$ cat config.mk
export PLATFORM = ihp-sg13g2
export DESIGN_NAME = switches_leds_ctrl
export DESIGN_NICKNAME = d
export VERILOG_FILES = /design/src/rtl/switches_leds_ctrl.sv
export SDC_FILE = /design/constraint.sdc
export NUM_CORES = 1
export LEC_CHECK = 0
export ABC_AREA = 1
export BUFFER_PORTS_ARGS = -buffer_cell sg13g2_buf_2
export CAP_MARGIN = 20
export CORE_MARGIN = 17
export CORE_UTILIZATION = 30
export DETAILED_ROUTE_END_ITERATION = 7
export SYNTH_ARGS = -nofsm -noshare
export SYNTH_HDL_FRONTEND = slang
export SYNTH_SLANG_ARGS = --single-unit
$ cat constraint.sdc
create_clock -name clk_pi -period 2.7 [get_ports clk_pi]
set_input_delay 0.54 -clock clk_pi [delete_from_list [all_inputs] [get_ports clk_pi]]
set_output_delay 0.54 -clock clk_pi [all_outputs]
set_load 0.005 [all_outputs]
$ cat src/rtl/switches_leds_ctrl.sv
// Four-group LED controller: each debounced push-button cycles its 4-LED group
// through SHOW -> OFF -> BLINK -> SHOW; LEDs are registered, masked switch values.
module switches_leds_ctrl #(
  parameter int DEBOUNCE_CYCLES = 10_000_000,
  parameter int BLINK_CYCLES    = 25_000_000
) (
  input  logic        clk_pi,
  input  logic        rst_pi,
  input  logic [15:0] switch_pi,
  input  logic [3:0]  boton_pi,
  output logic [15:0] led_po,
  output logic [7:0]  estado_po,
  output logic        fase_po
);

  localparam int DW = $clog2(DEBOUNCE_CYCLES);
  localparam int BW = $clog2(BLINK_CYCLES);
  localparam logic [DW-1:0] DEB_LAST   = DW'(DEBOUNCE_CYCLES - 1);
  localparam logic [BW-1:0] BLINK_LAST = BW'(BLINK_CYCLES - 1);

  localparam logic [1:0] ST_SHOW  = 2'b00;
  localparam logic [1:0] ST_OFF   = 2'b01;
  localparam logic [1:0] ST_BLINK = 2'b10;

  logic [3:0]    sync1_q, sync1_d;
  logic [3:0]    sync2_q, sync2_d;
  logic [3:0]    stable_q, stable_d;
  logic [3:0]    stable_prev_q, stable_prev_d;
  logic [3:0]    press;
  logic [DW-1:0] deb_cnt_q [4];
  logic [DW-1:0] deb_cnt_d [4];
  logic [1:0]    state_q [4];
  logic [1:0]    state_d [4];
  logic [BW-1:0] blink_cnt_q, blink_cnt_d;
  logic          fase_q, fase_d;
  logic [15:0]   led_q, led_d;

  always_comb begin
    sync1_d       = boton_pi;
    sync2_d       = sync1_q;
    stable_prev_d = stable_q;
    press         = stable_q & ~stable_prev_q;
    stable_d      = stable_q;
    led_d         = '0;

    for (int g = 0; g < 4; g++) begin
      // Any agreement with the debounced level restarts the qualification window
      deb_cnt_d[g] = '0;
      if (sync2_q[g] != stable_q[g]) begin
        if (deb_cnt_q[g] == DEB_LAST) begin
          stable_d[g] = sync2_q[g];
        end else begin
          deb_cnt_d[g] = deb_cnt_q[g] + 1'b1;
        end
      end

      case (state_q[g])
        ST_SHOW:  state_d[g] = press[g] ? ST_OFF   : ST_SHOW;
        ST_OFF:   state_d[g] = press[g] ? ST_BLINK : ST_OFF;
        ST_BLINK: state_d[g] = press[g] ? ST_SHOW  : ST_BLINK;
        default:  state_d[g] = ST_SHOW;
      endcase

      case (state_q[g])
        ST_SHOW:  led_d[4*g +: 4] = switch_pi[4*g +: 4];
        ST_BLINK: led_d[4*g +: 4] = switch_pi[4*g +: 4] & {4{fase_q}};
        default:  led_d[4*g +: 4] = 4'h0;
      endcase
    end

    // Shared free-running blink timebase, never restarted by mode changes
    if (blink_cnt_q == BLINK_LAST) begin
      blink_cnt_d = '0;
      fase_d      = ~fase_q;
    end else begin
      blink_cnt_d = blink_cnt_q + 1'b1;
      fase_d      = fase_q;
    end
  end

  always_ff @(posedge clk_pi) begin
    if (rst_pi) begin
      sync1_q       <= '0;
      sync2_q       <= '0;
      stable_q      <= '0;
      stable_prev_q <= '0;
      blink_cnt_q   <= '0;
      fase_q        <= 1'b0;
      led_q         <= '0;
      for (int g = 0; g < 4; g++) begin
        deb_cnt_q[g] <= '0;
        state_q[g]   <= ST_SHOW;
      end
    end else begin
      sync1_q       <= sync1_d;
      sync2_q       <= sync2_d;
      stable_q      <= stable_d;
      stable_prev_q <= stable_prev_d;
      blink_cnt_q   <= blink_cnt_d;
      fase_q        <= fase_d;
      led_q         <= led_d;
      for (int g = 0; g < 4; g++) begin
        deb_cnt_q[g] <= deb_cnt_d[g];
        state_q[g]   <= state_d[g];
      end
    end
  end

  assign led_po    = led_q;
  assign estado_po = {state_q[3], state_q[2], state_q[1], state_q[0]};
  assign fase_po   = fase_q;

endmodule

$ cat ihp-sg13g2_excerpts/config.mk
# From ihp-sg13g2/config.mk (excerpt)
# The design's config.mk overrides what is set with ?=.
export DONT_USE_CELLS += \
sg13g2_lgcp_1 \
sg13g2_sighold \
sg13g2_slgcp_1 \
sg13g2_dfrbp_2
export CORE_MARGIN ?= 17.5
export PLACE_DENSITY ?= 0.65
export MIN_ROUTING_LAYER    ?= Metal2
export MAX_ROUTING_LAYER    ?= Metal5
$ cat ihp-sg13g2_excerpts/tech.lef
# From ihp-sg13g2/lef/sg13g2_tech.lef (excerpt)
LAYER Metal1
  TYPE ROUTING ;
  DIRECTION HORIZONTAL ;
  PITCH 0.42 ;
  WIDTH 0.16 ;
END Metal1
LAYER Metal2
  TYPE ROUTING ;
  DIRECTION VERTICAL ;
  PITCH 0.48 ;
  WIDTH 0.20 ;
END Metal2
LAYER Metal3
  TYPE ROUTING ;
  DIRECTION HORIZONTAL ;
  PITCH 0.42 ;
  WIDTH 0.20 ;
END Metal3
LAYER Metal4
  TYPE ROUTING ;
  DIRECTION VERTICAL ;
  PITCH 0.48 ;
  WIDTH 0.20 ;
END Metal4
LAYER Metal5
  TYPE ROUTING ;
  DIRECTION HORIZONTAL ;
  PITCH 0.42 ;
  WIDTH 0.20 ;
END Metal5
# From ihp-sg13g2/lef/sg13g2_stdcell.lef (excerpt)
SITE CoreSite
  CLASS CORE ;
  SIZE 0.48 BY 3.78 ;
END CoreSite
$ cat ihp-sg13g2_excerpts/setRC.tcl
# From ihp-sg13g2/setRC.tcl (excerpt)
# Resistance in kohm and capacitance in pF, per um of wire. Final timing uses extracted values instead.
set_layer_rc -layer Metal2 -resistance 2.53519E-03 -capacitance 1.69121E-04
set_layer_rc -layer Metal3 -resistance 1.54329E-03 -capacitance 1.82832E-04
set_layer_rc -layer Metal4 -resistance 6.31424E-04 -capacitance 1.66454E-04
set_layer_rc -layer Metal5 -resistance 6.84051E-04 -capacitance 8.57431E-05
set_wire_rc -signal -resistance 2.07259E-03 -capacitance 1.73072E-04
set_wire_rc -clock -resistance 2.48603E-03 -capacitance 1.44812E-04
$ cat ihp-sg13g2_excerpts/cells.lib
/* An excerpt, not the whole library; the values are those that the flow read. Cells: for some kinds
   of gate, the type with the most total area after synthesis of the first run. Some cells of the
   worst setup path after layout of the first run are included. Delay tables are given for some arcs
   of that path. Everything else is left out. */
/* ihp-sg13g2/lib/sg13g2_stdcell_typ_1p20V_25C.lib */
library (sg13g2_stdcell_typ_1p20V_25C) {
  delay_model : table_lookup;
  capacitive_load_unit (1,pf);
  leakage_power_unit : "1pW";
  time_unit : "1ns";
  voltage_unit : "1V";
  nom_temperature : 25;
  nom_voltage : 1.2;
  operating_conditions (sg13g2_stdcell_typ_1p20V_25C) {
    process : 1;
    temperature : 25;
    voltage : 1.2;
  }
  lu_table_template (TIMING_DELAY_7x7ds1) {
    variable_1 : input_net_transition;
    variable_2 : total_output_net_capacitance;
  }
  cell (sg13g2_a21oi_1) {
    area : 9.072;
    cell_leakage_power : 114.477;
    pin (Y) {
      direction : "output";
      function : "!((A1*A2)+B1)";
    }
    pin (A1) {
      direction : "input";
      capacitance : 0.00301392;
    }
    pin (A2) {
      direction : "input";
      capacitance : 0.00304949;
    }
    pin (B1) {
      direction : "input";
      capacitance : 0.00287829;
    }
  }
  cell (sg13g2_dfrbpq_1) {
    area : 48.9888;
    cell_leakage_power : 510.516;
    pin (Q) {
      direction : "output";
      function : "IQ";
    }
    pin (CLK) {
      direction : "input";
      capacitance : 0.00276968;
    }
    pin (D) {
      direction : "input";
      capacitance : 0.00141962;
    }
    pin (RESET_B) {
      direction : "input";
      capacitance : 0.00508666;
    }
    ff (IQ,IQN) {
      clear : "RESET_B'";
      clocked_on : "CLK";
      next_state : "D";
    }
  }
  cell (sg13g2_inv_1) {
    area : 5.4432;
    cell_leakage_power : 63.0032;
    pin (Y) {
      direction : "output";
      function : "!(A)";
    }
    pin (A) {
      direction : "input";
      capacitance : 0.00286745;
    }
  }
  cell (sg13g2_nand2_1) {
    area : 7.2576;
    cell_leakage_power : 81.2456;
    pin (Y) {
      direction : "output";
      function : "!(A*B)";
    }
    pin (A) {
      direction : "input";
      capacitance : 0.00288593;
    }
    pin (B) {
      direction : "input";
      capacitance : 0.00297812;
    }
  }
  cell (sg13g2_nand2_2) {
    area : 10.8864;
    pin (Y) {
      direction : "output";
      function : "!(A*B)";
      timing () {
        related_pin : "A";
        timing_sense : negative_unate;
        timing_type : combinational;
        cell_fall (TIMING_DELAY_7x7ds1) {
          index_1 ("0.0186, 0.0966, 0.174, 0.3294, 0.6408, 1.263, 2.5074");
          index_2 ("0.001, 0.0468, 0.078, 0.1296, 0.216, 0.36, 0.6");
          values ( \
            "0.027759, 0.128487, 0.194985, 0.3049, 0.488909, 0.795165, 1.30555", \
            "0.0486642, 0.169885, 0.237191, 0.347275, 0.531201, 0.837848, 1.34838", \
            "0.0604594, 0.205843, 0.277278, 0.388975, 0.572965, 0.879277, 1.39052", \
            "0.0763355, 0.262417, 0.345925, 0.467489, 0.655471, 0.962134, 1.4726", \
            "0.099341, 0.346731, 0.452737, 0.598365, 0.809961, 1.12933, 1.64114", \
            "0.131764, 0.467953, 0.607116, 0.796369, 1.05556, 1.42464, 1.97195", \
            "0.178595, 0.631576, 0.82412, 1.07624, 1.41814, 1.88283, 2.53313" \
          );
        }
      }
    }
    pin (A) {
      direction : "input";
      capacitance : 0.00559162;
    }
    pin (B) {
      direction : "input";
      capacitance : 0.00571313;
    }
  }
  cell (sg13g2_nor2_2) {
    area : 10.8864;
    pin (Y) {
      direction : "output";
      function : "!(A+B)";
      timing () {
        related_pin : "B";
        timing_sense : negative_unate;
        timing_type : combinational;
        cell_rise (TIMING_DELAY_7x7ds1) {
          index_1 ("0.0186, 0.0966, 0.174, 0.3294, 0.6408, 1.263, 2.5074");
          index_2 ("0.001, 0.0234, 0.039, 0.0648, 0.108, 0.18, 0.3");
          values ( \
            "0.0310609, 0.0993172, 0.144975, 0.219761, 0.344584, 0.552478, 0.899323", \
            "0.0515849, 0.133242, 0.179925, 0.255235, 0.380412, 0.588677, 0.935714", \
            "0.062146, 0.161613, 0.212425, 0.289809, 0.415365, 0.623506, 0.970105", \
            "0.0767924, 0.204997, 0.266687, 0.354271, 0.486423, 0.696637, 1.04305", \
            "0.0960221, 0.26652, 0.346924, 0.456857, 0.612191, 0.839146, 1.19266", \
            "0.121341, 0.34647, 0.454533, 0.599503, 0.797765, 1.07213, 1.46405", \
            "0.153764, 0.45101, 0.594452, 0.790402, 1.05603, 1.41106, 1.90204" \
          );
        }
      }
    }
    pin (A) {
      direction : "input";
      capacitance : 0.00580332;
    }
    pin (B) {
      direction : "input";
      capacitance : 0.00560432;
    }
  }
  cell (sg13g2_nor3_1) {
    area : 9.072;
    cell_leakage_power : 95.0841;
    pin (Y) {
      direction : "output";
      function : "!(A+B+C)";
    }
    pin (A) {
      direction : "input";
      capacitance : 0.00301098;
    }
    pin (B) {
      direction : "input";
      capacitance : 0.00302226;
    }
    pin (C) {
      direction : "input";
      capacitance : 0.00289876;
    }
  }
}
# Word level (Yosys, flattened, before mapping)

Memory sizes are Yosys's and may differ from the RTL's.
Index checks and enable logic that the tools add are counted.

$add $sub $neg: 5
Equal/unequal tests: 17
Mux-type cells: 39
Bitwise logic cells: 15
Reductions and logical operators: 9

Operator list:

| kind                  | number |
|---|---|
| $mux 24               | 12 |
| $add 24x1->24 const B | 4 |
| $eq 24x24->1 const B  | 4 |
| $pmux 4 s2            | 4 |
| $add 25x1->25 const B | 1 |
| $eq 25x25->1 const B  | 1 |
| $mux 2                | 12 |
| $pmux 2 s3            | 4 |
| $and 4x4->4           | 5 |
| $eq 2x1->1 const B    | 4 |
| $eq 2x2->1 const B    | 4 |
| $logic_not 2->1       | 4 |
| $or 1x1->1            | 8 |
| $reduce_and 2->1      | 4 |
| $mux 1                | 7 |
| $ne 1x1->1            | 4 |
| $not 4->4             | 1 |
| $reduce_or 2->1       | 1 |
| $not 1->1             | 1 |

Flip-flop bits (word level): 58
RAM bits: 104
Input port bits: 22
Output and inout port bits: 25
Logic and storage cells: 97
Memories: 2

Memory list:

| name      | depth | bits a word | read ports | clocked after Yosys merged registers in | write ports | line | source |
|---|---|---|---|---|---|---|---|
| deb_cnt_q | 4     | 24          | 4          | 0                                       | 4           | 30   | `logic [DW-1:0] deb_cnt_q [4];` |
| state_q   | 4     | 2           | 4          | 0                                       | 4           | 32   | `logic [1:0] state_q [4];` |

# Logic depth before layout (Yosys ltp)

Gate-level depths: netlist of the first run.

Word-level depth: 5
Depth in mapped cells: 20

# Worst setup path after synthesis of the first run

No wires, ideal clock.

Path kind: register to register
Start point: memory deb_cnt_q[2][0] (netlist bit)
End point: memory deb_cnt_q[2][23] (netlist bit)
Library setup time: 0.119 ns
Arrival: 1.750 ns
Required time: 2.581 ns
Slack: 0.831 ns
Stages on the path, launching flop included: 14
Period minus slack after synthesis: 1.869 ns
Path through: dfrbpq_1 -> nand2_2 -> nor3_2 -> nand4_1 -> nor3_2 -> nand4_1 -> nor3_2 -> nand3_1 -> nor3_2 -> nand3_1 -> nor3_2 -> nand2_2 -> nand2_2 -> nor2b_2

RTL lines:

| what        | line |
|---|---|
| from (decl) | 30 |

# Worst setup path after layout of the first run

Start point: register blink_cnt_q[0]
End point: register blink_cnt_q[24]

Longest elaborated chain between the ends: 2

Ends and longest elaborated chain:

| what                                                                  | line | source |
|---|---|---|
| from (decl)                                                           | 34   | `logic [BW-1:0] blink_cnt_q, blink_cnt_d;` |
| from (signal assigned)                                                | 99   | `blink_cnt_q <= blink_cnt_d;` |
| parallel branches: the longest is 2 deep, another holds $add 25x1->25 | --   |  |

Several ways; the timed one is not identified.
A chain may end at the register's enable or synchronous reset.

# The excerpt's cells in the synthesized netlist of the first run

Cells by type:

| cell             | number | area of all instances (um^2) |
|---|---|---|
| dfrbpq_1         | 162    | 7936.2 |
| nor3_1           | 129    | 1170.3 |
| inv_1            | 126    | 685.8 |
| nand2_1          | 61     | 442.7 |
| a21oi_1          | 22     | 199.6 |
| nand2_2          | 8      | 87.1 |
| nor2_2           | 3      | 32.7 |
| other types (18) | 282    | 2516.6 |
| all cells        | 793    | 13070.9 |

# Cell delays on the worst setup path of the routed design of the first run

With extracted wires. A load is pins plus wire; the timer also models wire resistance, so a delay can differ from the table's value at that load.

Path kind: register to register
Clock arrival at the launching flip-flop: 0.3641 ns

Arc by arc:

| cell     | pins     | edge in and out | wire delay to the input (ns) | input transition (ns) | fanout | load capacitance (pF) | cell delay (ns) | arrival at the output (ns) |
|---|---|---|---|---|---|---|---|---|
| dfrbpq_1 | CLK -> Q | rise -> rise    | 0.0000                       | 0.0244                | 3      | 0.0141                | 0.1973          | 0.5614 |
| nand2_1  | A -> Y   | rise -> fall    | 0.0002                       | 0.0658                | 2      | 0.0099                | 0.0857          | 0.6472 |
| nor2b_2  | A -> Y   | fall -> rise    | 0.0001                       | 0.0725                | 3      | 0.0111                | 0.0771          | 0.7244 |
| nand2_1  | A -> Y   | rise -> fall    | 0.0001                       | 0.0694                | 2      | 0.0099                | 0.0870          | 0.8115 |
| nor2b_2  | A -> Y   | fall -> rise    | 0.0001                       | 0.0730                | 3      | 0.0155                | 0.0913          | 0.9029 |
| nand2_2  | A -> Y   | rise -> fall    | 0.0002                       | 0.0860                | 4      | 0.0200                | 0.0948          | 0.9978 |
| nor3_2   | C -> Y   | fall -> rise    | 0.0003                       | 0.0786                | 3      | 0.0118                | 0.1139          | 1.1121 |
| nand2_1  | A -> Y   | rise -> fall    | 0.0000                       | 0.1126                | 2      | 0.0096                | 0.1006          | 1.2127 |
| nor2b_2  | A -> Y   | fall -> rise    | 0.0001                       | 0.0785                | 3      | 0.0117                | 0.0809          | 1.2936 |
| nand2_1  | A -> Y   | rise -> fall    | 0.0001                       | 0.0726                | 2      | 0.0094                | 0.0858          | 1.3795 |
| nor2_2   | B -> Y   | fall -> rise    | 0.0000                       | 0.0708                | 3      | 0.0104                | 0.0773          | 1.4568 |
| nand2_1  | A -> Y   | rise -> fall    | 0.0001                       | 0.0664                | 3      | 0.0100                | 0.0864          | 1.5433 |
| nor2_1   | B -> Y   | fall -> rise    | 0.0001                       | 0.0732                | 3      | 0.0135                | 0.1303          | 1.6737 |
| nand4_1  | A -> Y   | rise -> fall    | 0.0001                       | 0.1312                | 2      | 0.0079                | 0.1506          | 1.8244 |
| nor3_1   | C -> Y   | fall -> rise    | 0.0000                       | 0.1311                | 3      | 0.0114                | 0.1854          | 2.0098 |
| nand3_1  | A -> Y   | rise -> fall    | 0.0000                       | 0.1899                | 3      | 0.0111                | 0.1650          | 2.1749 |
| nor2b_1  | B_N -> Y | fall -> fall    | 0.0001                       | 0.1352                | 1      | 0.0038                | 0.1096          | 2.2846 |
| nor3_1   | C -> Y   | fall -> rise    | 0.0000                       | 0.0288                | 1      | 0.0039                | 0.0840          | 2.3686 |

Arrival: 2.3687 ns
Required time: 2.9294 ns
Slack: 0.5607 ns

==> results of run 1 <==
## cell type report
class / instances / area, µm²
clock inverters: 2 / 10.9
clock buffers: 49 / 1500
inverters: 126 / 686
tie cells: 162 / 1180
fillers: 2676 / 26300
multi-input cells: 490 / 4340
repair buffers: 62 / 533
flip-flops and latches: 162 / 7940
## flip-flops by register name, indices dropped and copies added (netlist names)
register	count
fase_po	1
blink_cnt_q	25
sync2_q	4
deb_cnt_q	96
stable_prev_q	4
sync1_q	4
led_po	16
stable_prev_d	4
state_q	8
## layout by cell type, fill, tap and decap left out, drive strengths merged
master,n
nor3,142
nand3b,2
nor2b,41
nand2b,6
and3,1
o21ai,16
nor2,147
inv,128
buf,111
a21oi,22
and4,1
xnor2,2
nor4,14
dfrbpq,162
and2,2
nand2,69
tiehi,162
nand3,7
nand4,18
## metrics by stage
stage | worst slack, ps | cells | area (µm²) | util [%]
6_report | 561 | 1053 | 16200 | 38.1
3_3_place_gp | 583 | 1002 | 14700 | 34.5
5_1_grt | 288 | 1053 | 16200 | 38.1
2_1_floorplan | 831 | 954 | 14200 | -
4_1_cts | 541 | 1053 | 16200 | 38.1
3_5_place_dp | 570 | 1002 | 14700 | 34.5
## worst paths after layout
path / startpoint / endpoint / slack (ps) / depth (start not counted)
min reg2reg: sync1_q[1]$_SDFF_PP0_ / sync2_q[1]$_SDFF_PP0_ / 260 / 1
max reg2reg: blink_cnt_q[0]$_SDFF_PP0_ / blink_cnt_q[24]$_SDFF_PP0_ / 560 / 17
max: blink_cnt_q[0]$_SDFF_PP0_ / blink_cnt_q[24]$_SDFF_PP0_ / 560 / 17
min: sync1_q[1]$_SDFF_PP0_ / sync2_q[1]$_SDFF_PP0_ / 260 / 1
## routing by layer
metal,vias to the layer above,GRT usage (%),wire (µm)
Metal1,3047,-,-
Metal2,2237,11.1,10500
Metal3,35,6.97,7950
Metal4,0,0.00739,151
Metal5,-,0,0
## cell families after synthesis
logic type	share of synthesized area [%]
AND/OR/NAND/NOR	30.3
flip-flops	60.7
buffers and inverters	6.02
AO/OA/AOI/OAI	2.64
XOR/XNOR	0.222
other	0.0555
## power by group
part	switching (µW)	internal (µW)	total [µW]
logic	58.0	25.9	84.0
clock network	771	1760	2530
registers	5.06	3270	3280
==> results.md, run 1 <==
- Vias in the first global route: about 5.4k
- Post-Syn Area: roughly 13000 µm²
- Syn-to-layout area delta: 23.8%
- Clk sinks: about 160
- Register bit total from synthesis: between 150 and 200
- Period utilization: 79.2%
- Synth Area per Inst: roughly 16 µm²
- Max IR drop VDD: just over 4 mV
- Worst Path Arrival: 2370 ps
- Die area: slightly below 60000 µm²
- Startpoint Class: flop
- Lkg Pwr: approximately 1.7 µW
- Pin count of the biggest net entering global routing: 17
- Worst Tran Pin Value: between 300 and 400 ps
- Vias/cell: roughly 5
- Cell count after synthesis: 793
- Clock Path Buffers: 3
- Slew Limit Fails: 0
- DR DRC count: 0
- Total GRT Usage: 4.42%
- H-Tree Depth: 5
- Number of setup buffers added after CTS: 0
- Failing checks: fanout limit
- DR WL/cell: ~18 µm
- Ports: 47
- Post-layout min period: ~2100 ps
- Post-CTS Hold Fix Bufs: 0
- Worst Path Required: just under 3000 ps
- Worst Skew: between 5 and 6 ps
- Maximum capacitance violations: 0
- Slew HR: between 80% and 90%
- Diodes inserted: 0
- Die X: 243 µm
- Buf+Inv Stages, Crit Path: 0
- Most instantiated cells after synthesis: 162 x dfrbpq_1, 144 x nor2_1, 129 x nor3_1
- Clock transition at the registers of the reported paths: around 30 ps
- Total power: between 5000 and 6000 µW
- Final setup viols: 0
- Final hold vios: 0
- Final HPWL DP: between 10 and 15 mm
- N_taps: 0
- CTS resizes: 0
- RSZ-0062 raised after global routing: false
- Port bufs: 46
- Crit Path Max Fanout: 4
- Synth top area share: between 60% and 70%
- Post-synth top flop: dfrbpq_1
- Total congestion overflow: 0
- Overall routed net length: around 19 mm
- Worst-skew pair later-pin latency: 370 ps
- Initial core utilization: between 30 and 40%
- DR pass1 iterations: 4
- CTS tree: built
- Setup total negative slack: 0 ps
- Ratio of cells with drive above 1 in the final layout: about 13%
- Most common cell in the netlist: dfrbpq_1
- Fin nets: about 1.1k
- Die H: around 240 µm
- Antenna violations before repair: 0
- Max Clock Freq: approximately 470 MHz
- Seq/Total Area, Yosys: approximately three fifths
- Final GP Congestion: 0.441
- Cell with the largest stage delay on the worst path: dfrbpq_1
- Worst min-delay path category: flop to flop
- Worst hold slack: 257 ps
- Max-fanout violation count: 1
- CP dominant cell by count: nand2_1
- Status: complete, but fails checks
- Num CTS Buffers: approximately 50
- Cell Pwr Density: 364 nW/µm²
- Synth area leader: dfrbpq_1
- CP cell instances: nand2_1 -> nor2b_2 -> nand2_1 -> nor2b_2 -> nand2_2 -> nor3_2 -> nand2_1 -> nor2b_2 -> nand2_1 -> nor2_2 -> nand2_1 -> nor2_1 -> nand4_1 -> nor3_1 -> nand3_1 -> nor2b_1 -> nor3_1
- Routed vias: ~5.3k
- Crit path kind: flop to flop
- Ys Warns: 1
- Synth cell types: 25
- First-pass GRT wire length: about 31 mm
- Critical path's largest stage delay: around 200 ps
- Worst setup EP type: flop
- Row Count: between 50 and 60
- Initial DRC Count: 212
- Final ANT Viol Nets: 0
- CTS root buf: buf_8
- CP top delay family: simple AND/OR/NAND/NOR gates
- Synth area leaders: dfrbpq_1 61%, nor3_1 9.0%, nor2_1 8.0%, inv_1 5.2%, nand2_1 3.4%
- Core ar.: roughly 43000 µm²
No activity file was read; power rests on OpenSTA's default activity.
==> run 2: changes to the inputs <==
==> constraint.sdc (replaced) <==
create_clock -name clk_pi -period 2.09 [get_ports clk_pi]
set_input_delay 0.418 -clock clk_pi [delete_from_list [all_inputs] [get_ports clk_pi]]
set_output_delay 0.418 -clock clk_pi [all_outputs]
set_load 0.005 [all_outputs]
==> run 2 against run 1 <==
The run still ends with fanout limit unresolved. Die area unchanged. Hold slack lost 58 ps. Sequential power grew 29%. Sequential cell count is the same. Total power is 29% higher. Cell area is 2.7% higher. Routed wire length increased by 4.2%. Global-route usage barely moved. Largest cell class unchanged. Critical endpoint unchanged. Combinational power grew 30%. Sequential share of layout area fell by 1.3 points. Via count up 1.5%. Fmax increased by 11%.
==> results.md, run 2 (same netlist as run 1, synthesis figures left out) <==
- Status: complete, but fails checks
- Failing checks: fanout limit
- Ratio of cells with drive above 1 in the final layout: 15.3% (+2.7 points)
- First-pass GRT wire length: 30.9 mm (about the same)
- Fin nets: 1119 (+4.1%)
- Final HPWL DP: 14.0 mm (-1.1%)
- Max Clock Freq: 519 MHz (+11%)
- R2r worst-path depth: 17 (unchanged)
- Most frequent cells in the layout: 162 x tiehi, 159 x dfrbpq_1, 140 x nor2_1, 128 x inv_1, 127 x nor3_1
- Max IR drop VDD: 25.1 mV (+520%)
- CP cell instances: nand2_2 -> nor2b_2 -> nand2_2 -> nor2b_2 -> nand2_2 -> nor3_2 -> nand2_2 -> nor2b_2 -> nand2_2 -> nor2_2 -> nand2_2 -> nor2_2 -> nand4_1 -> nor3_2 -> nand3_1 -> nor2b_1 -> nor3_1
- Buf+Inv Stages, Crit Path: 0 (unchanged)
- Critical path's largest stage delay: 200 ps (about the same)
- CTS root buf: buf_8
- FF-to-FF setup slack: 160 ps (-400 ps)
- Final GP Congestion: 0.442 (+0.43%)
- Startpoint Class: flop
- H-Tree Depth: 5 (unchanged)
- Initial core utilization: 30.7% (unchanged)
- Initial DRC Count: 150 (-29%)
- Worst Tran Pin Value: 297 ps (-34.6 ps)
- Final ANT Viol Nets: 0 (unchanged)
- DR pass1 iterations: 4 (unchanged)
- Overall routed net length: 19.4 mm (+4.2%)
- Post-layout min period: 1930 ps (-212 ps)
- Most common cell after layout, fill and taps aside: tiehi
- Top reg by flops: deb_cnt_q
- Routed vias: 5399 (+1.5%)
- Maximum capacitance violations: 0 (unchanged)
- DR WL/cell: 17.7 µm (about the same)
- Worst Path Arrival: 2160 ps (-210 ps)
- Post-layout util: 39.1% (+1.0 points)
- DR DRC count: 0 (unchanged)
- Crit path kind: flop to flop
- Max reg flops: 96 (unchanged)
- Ports: 47 (unchanged)
- N_taps: 0 (unchanged)
- Clock Path Buffers: 3 (unchanged)
- Worst-skew pair later-pin latency: 370 ps (about the same)
- Diodes inserted: 0 (unchanged)
- CP dominant cell by count: nand2_2
- Die H: 243 µm (unchanged)
- Period utilization: 92.2% (+13 points)
- Total GRT Usage: 4.46% (+0.039 points)
- Clock transition at the registers of the reported paths: 30 ps (about the same)
- Lkg Pwr: 1.69 µW (-1.4%)
- CP top delay family: simple AND/OR/NAND/NOR gates
- Worst path depth: 17 (unchanged)
- Vias/cell: 4.92 (-2.6%)
- Cell with the largest stage delay on the worst path: dfrbpq_1
- Max-fanout violation count: 1 (unchanged)
- Vias in the first global route: 5401 (+0.37%)
- Worst min-delay path category: input pin to flop
- Clk sinks: 162 (unchanged)
- Cell Pwr Density: 459 nW/µm² (+26%)
- Total power: 7630 µW (+29%)
- Worst Skew: 7.63 ps (+2.48 ps)
- Worst setup EP type: flop
- CTS tree: built
- Crit Path Max Fanout: 3 (-1)
- Pin count of the biggest net entering global routing: 17 (unchanged)
- Syn-to-layout area delta: 27.2%
- Port bufs: 46 (unchanged)
- Worst Hold Depth: 2 (+1)
- Antenna violations before repair: 0 (unchanged)
- Die area: 58900 µm² (unchanged)
- Core ar.: 42500 µm² (unchanged)
- Die X: 243 µm (unchanged)
- Post-DP Area: 14700 µm² (+0.51%)
- Row Count: 54 (unchanged)
- Final setup viols: 0 (unchanged)
- Slew HR: 88.2% (+1.4 points)
- Final hold vios: 0 (unchanged)
- Slew Limit Fails: 0 (unchanged)
- Total congestion overflow: 0 (unchanged)
- Final std cell area, no fill: 16600 µm² (+2.7%)
- Num CTS Buffers: 49 (unchanged)
- Worst Path Required: 2320 ps (-610 ps)
run 2: timing repair:
item                                    CTS  global route
endpoints found under the setup margin    2            26
pin swaps                                 0            22
setup buffers                             0            34
hold buffers                              0             0
resized for setup                         1            31
run 2: routing by layer:
layer	track usage, %	wire length [µm]	vias up
Metal1	-	-	3131
Metal2	11.5	11300	2234
Metal3	6.86	8000	34
Metal4	0	131	0
Metal5	0	0	-
run 2: report_power, final:
group	internal, µW	switching (µW)	total (µW)
Sequential	4230	6.88	4240
Combinational	33.8	75.5	109
Clock	2270	1010	3280
run 2: layout make-up:
class | instances | area [µm²]
Sequential cell | 162 | 7940
Multi-Input combinational cell | 490 | 4450
Timing Repair Buffer | 106 | 860
Tie cell | 162 | 1180
Clock buffer | 49 | 1500
Fill cell | 2656 | 25900
Inverter | 126 | 686
Clock inverter | 2 | 10.9
run 2: path summary, 6_finish.rpt:
path,from,to
worst max-delay path,blink_cnt_q[0]$_SDFF_PP0_,blink_cnt_q[24]$_SDFF_PP0_
worst min register to register,sync1_q[1]$_SDFF_PP0_,sync2_q[1]$_SDFF_PP0_
worst max register to register,blink_cnt_q[0]$_SDFF_PP0_,blink_cnt_q[24]$_SDFF_PP0_
worst min-delay path,boton_pi[3],sync1_q[3]$_SDFF_PP0_
run 2: worst register-to-register path, stage delays in order (launching register included):
cell      delay, ps
dfrbpq_1        200
nand2_2          60
nor2b_2          60
nand2_2          60
nor2b_2          80
nand2_2          80
nor3_2          130
nand2_2          80
nor2b_2          80
nand2_2          70
nor2_2           90
nand2_2          80
nor2_2           70
nand4_1         170
nor3_2          130
nand3_1         140
nor2b_1         100
nor3_1           90
run 2: metrics by stage:
step           TNS, ps  instances  worst slack [ps]  hold slack [ps]
2_1_floorplan        0        954               221              246
5_1_grt          -33.7       1097             -17.0              162
3_3_place_gp         0       1012              98.2              248
3_5_place_dp     -16.5       1012             -16.5              250
6_report             0       1097               163              199
4_1_cts              0       1063              25.5              169
==> run 3: changes to the inputs <==
--- a/config.mk
+++ b/config.mk
@@ -11,6 +11,7 @@
 export CORE_MARGIN = 17
 export CORE_UTILIZATION = 30
 export DETAILED_ROUTE_END_ITERATION = 7
+export RECOVER_POWER = 25
 export SYNTH_ARGS = -nofsm -noshare
 export SYNTH_HDL_FRONTEND = slang
 export SYNTH_SLANG_ARGS = --single-unit
==> run 3 against run 2 <==
The run still ends with fanout limit unresolved. Fmax barely moved. Sequential power hardly changed. Setup slack improved by 1.8 ps. Highest routed layer unchanged.
==> results.md, run 3 (same netlist as run 1, synthesis figures left out) <==
- Status: complete, but fails checks
- Worst-skew pair later-pin latency: 370 ps (about the same)
- Sw Ratio: 14.3% (-0.019 points)
- Switch Pwr: 1090 µW (-0.21%)
- Failing checks: fanout limit
- Final setup viols: 0 (unchanged)
- Slew Limit Fails: 0 (unchanged)
- Initial DRC Count: 146 (-2.7%)
- Max IR drop VDD: 25.2 mV (+0.11%)
- CTS root buf: buf_8
- Fillers: 2658 (+0.075%)
- Cell Pwr Density: 459 nW/µm² (+0.11%)
- Crit Path Max Fanout: 3 (unchanged)
- Row Count: 54 (unchanged)
- Reg power frac: 55.6% (about the same)
- Worst min-delay path category: input pin to flop
- Die area: 58900 µm² (unchanged)
- Final ANT Viol Nets: 0 (unchanged)
- Post-layout min period: 1930 ps (-1.82 ps)
- Slew HR: 88.2% (unchanged)
- Worst Tran Pin Value: 297 ps (unchanged)
- Num CTS Buffers: 49 (unchanged)
- Clk sinks: 162 (unchanged)
- Period utilization: 92.1% (about the same)
- Fin nets: 1119 (unchanged)
- Critical path's largest stage delay: 200 ps (about the same)
- Top reg by flops: deb_cnt_q
- Clock Path Buffers: 3 (unchanged)
- Most frequent cells in the layout: 162 x tiehi, 159 x dfrbpq_1, 140 x nor2_1, 128 x inv_1, 127 x nor3_1
- Die H: 243 µm (unchanged)
- H-Tree Depth: 5 (unchanged)
- CP top delay family: simple AND/OR/NAND/NOR gates
- Comb pwr share: 1.4% (about the same)
- DR WL/cell: 17.7 µm (-0.20%)
- Diodes inserted: 0 (unchanged)
- FF-to-FF setup slack: 160 ps (about the same)
- Final GP Congestion: 0.442 (unchanged)
- Worst setup EP type: flop
- CP cell instances: nand2_2 -> nor2b_2 -> nand2_2 -> nor2b_2 -> nand2_2 -> nor3_2 -> nand2_2 -> nor2b_2 -> nand2_2 -> nor2_2 -> nand2_2 -> nor2_2 -> nand4_1 -> nor3_2 -> nand3_1 -> nor2b_1 -> nor3_1
- Max Clock Freq: 519 MHz (about the same)
- Worst path depth: 17 (unchanged)
- Final hold vios: 0 (unchanged)
- Worst hold slack: 199 ps (+0.376 ps)
- Vias/cell: 4.92 (unchanged)
- Port bufs: 46 (unchanged)
- Vias in the first global route: 5401 (unchanged)
- Syn-to-layout area delta: 27.0%
- Overall routed net length: 19.4 mm (-0.20%)
- Max reg flops: 96 (unchanged)
- Clock transition at the registers of the reported paths: 30 ps (about the same)
- Die X: 243 µm (unchanged)
- Worst Path Arrival: 2150 ps (about the same)
- Crit path kind: flop to flop
- Cell with the largest stage delay on the worst path: dfrbpq_1
- Startpoint Class: flop
- Buf+Inv Stages, Crit Path: 0 (unchanged)
- Total GRT Usage: 4.46% (unchanged)
- Antenna violations before repair: 0 (unchanged)
- Core ar.: 42500 µm² (unchanged)
- Initial core utilization: 30.7% (unchanged)
- N_taps: 0 (unchanged)
- Clk pwr share: 43.0% (about the same)
- Most common cell after layout, fill and taps aside: tiehi
- Internal Pwr Total: 6530 µW (about the same)
- Total congestion overflow: 0 (unchanged)
- DR pass1 iterations: 4 (unchanged)
- Ports: 47 (unchanged)
- Worst Path Required: 2320 ps (about the same)
- Worst Hold Depth: 2 (unchanged)
- Final HPWL DP: 14.0 mm (unchanged)
- Setup total negative slack: 0 ps (unchanged)
- Max-fanout violation count: 1 (unchanged)
- Ratio of cells with drive above 1 in the final layout: 13.8% (-1.5 points)
- DR DRC count: 0 (unchanged)
- Fin cells: 1097 (unchanged)
- Pin count of the biggest net entering global routing: 17 (unchanged)
- Placed Cells: 1012 (unchanged)
- First-pass GRT wire length: 30.9 mm (unchanged)
- Worst Skew: 7.55 ps (-0.0804 ps)
- CTS tree: built
- Maximum capacitance violations: 0 (unchanged)
- R2r worst-path depth: 17 (unchanged)
- Lkg Pwr: 1.69 µW (about the same)
- Routed vias: 5399 (unchanged)
- CP dominant cell by count: nand2_2
==> run 3: power groups by stage <==
stage	clock network (µW)	logic, µW	registers (µW)
4_1_cts	3330	107	4230
3_5_place_dp	0	107	4270
3_3_place_gp	0	106	4270
5_1_grt	3470	124	4240
2_1_floorplan	0	63.3	4270
6_report	3280	106	4240
==> run 3: path summary, 6_finish.rpt <==
path,from,endpoint
setup / recovery,blink_cnt_q[0]$_SDFF_PP0_,blink_cnt_q[24]$_SDFF_PP0_
hold / removal,boton_pi[3],sync1_q[3]$_SDFF_PP0_
hold reg to reg,sync1_q[1]$_SDFF_PP0_,sync2_q[1]$_SDFF_PP0_
setup reg to reg,blink_cnt_q[0]$_SDFF_PP0_,blink_cnt_q[24]$_SDFF_PP0_
==> run 3: final cells by class <==
| type | count | area (µm²) | area share (%) |
|---|---|---|---|
| Clock inverter | 2 | 10.9 | 0.0656 |
| Clock buffer | 49 | 1500 | 9.06 |
| Sequential cell | 162 | 7940 | 47.9 |
| Inverter | 126 | 686 | 4.13 |
| Tie cell | 162 | 1180 | 7.08 |
| Multi-Input combinational cell | 490 | 4450 | 26.8 |
| Timing Repair Buffer | 106 | 829 | 5.00 |
==> run 3: metal layers <==
layer	share of wire (%)	routed length [µm]	GRT usage (%)
Metal5	0	0	0
Metal4	0.72	139	0
Metal3	41	7930	6.86
Metal2	58	11300	11.5
==> run 3: what timing repair did <==
| item | 4_1_cts | 5_1_grt |
|---|---|---|
| setup buffers | 0 | 34 |
| pin swaps | 0 | 22 |
| hold buffers | 0 | 0 |
| setup endpoints to repair | 2 | 26 |
| resized for setup | 1 | 31 |
==> run 3: per-stage QoR <==
| stage | util, % | setup slack (ps) | cell area, µm² | power [µW] |
|---|---|---|---|---|
| floorplan | - | 221 | 14200 | 4330 |
| global placement | 34.7 | 98.2 | 14700 | 4380 |
| detailed placement | 34.7 | -16.5 | 14700 | 4380 |
| CTS | 38.2 | 25.5 | 16300 | 7680 |
| global route | 39.0 | -17.0 | 16600 | 7830 |
| finish | 39.0 | 165 | 16600 | 7620 |
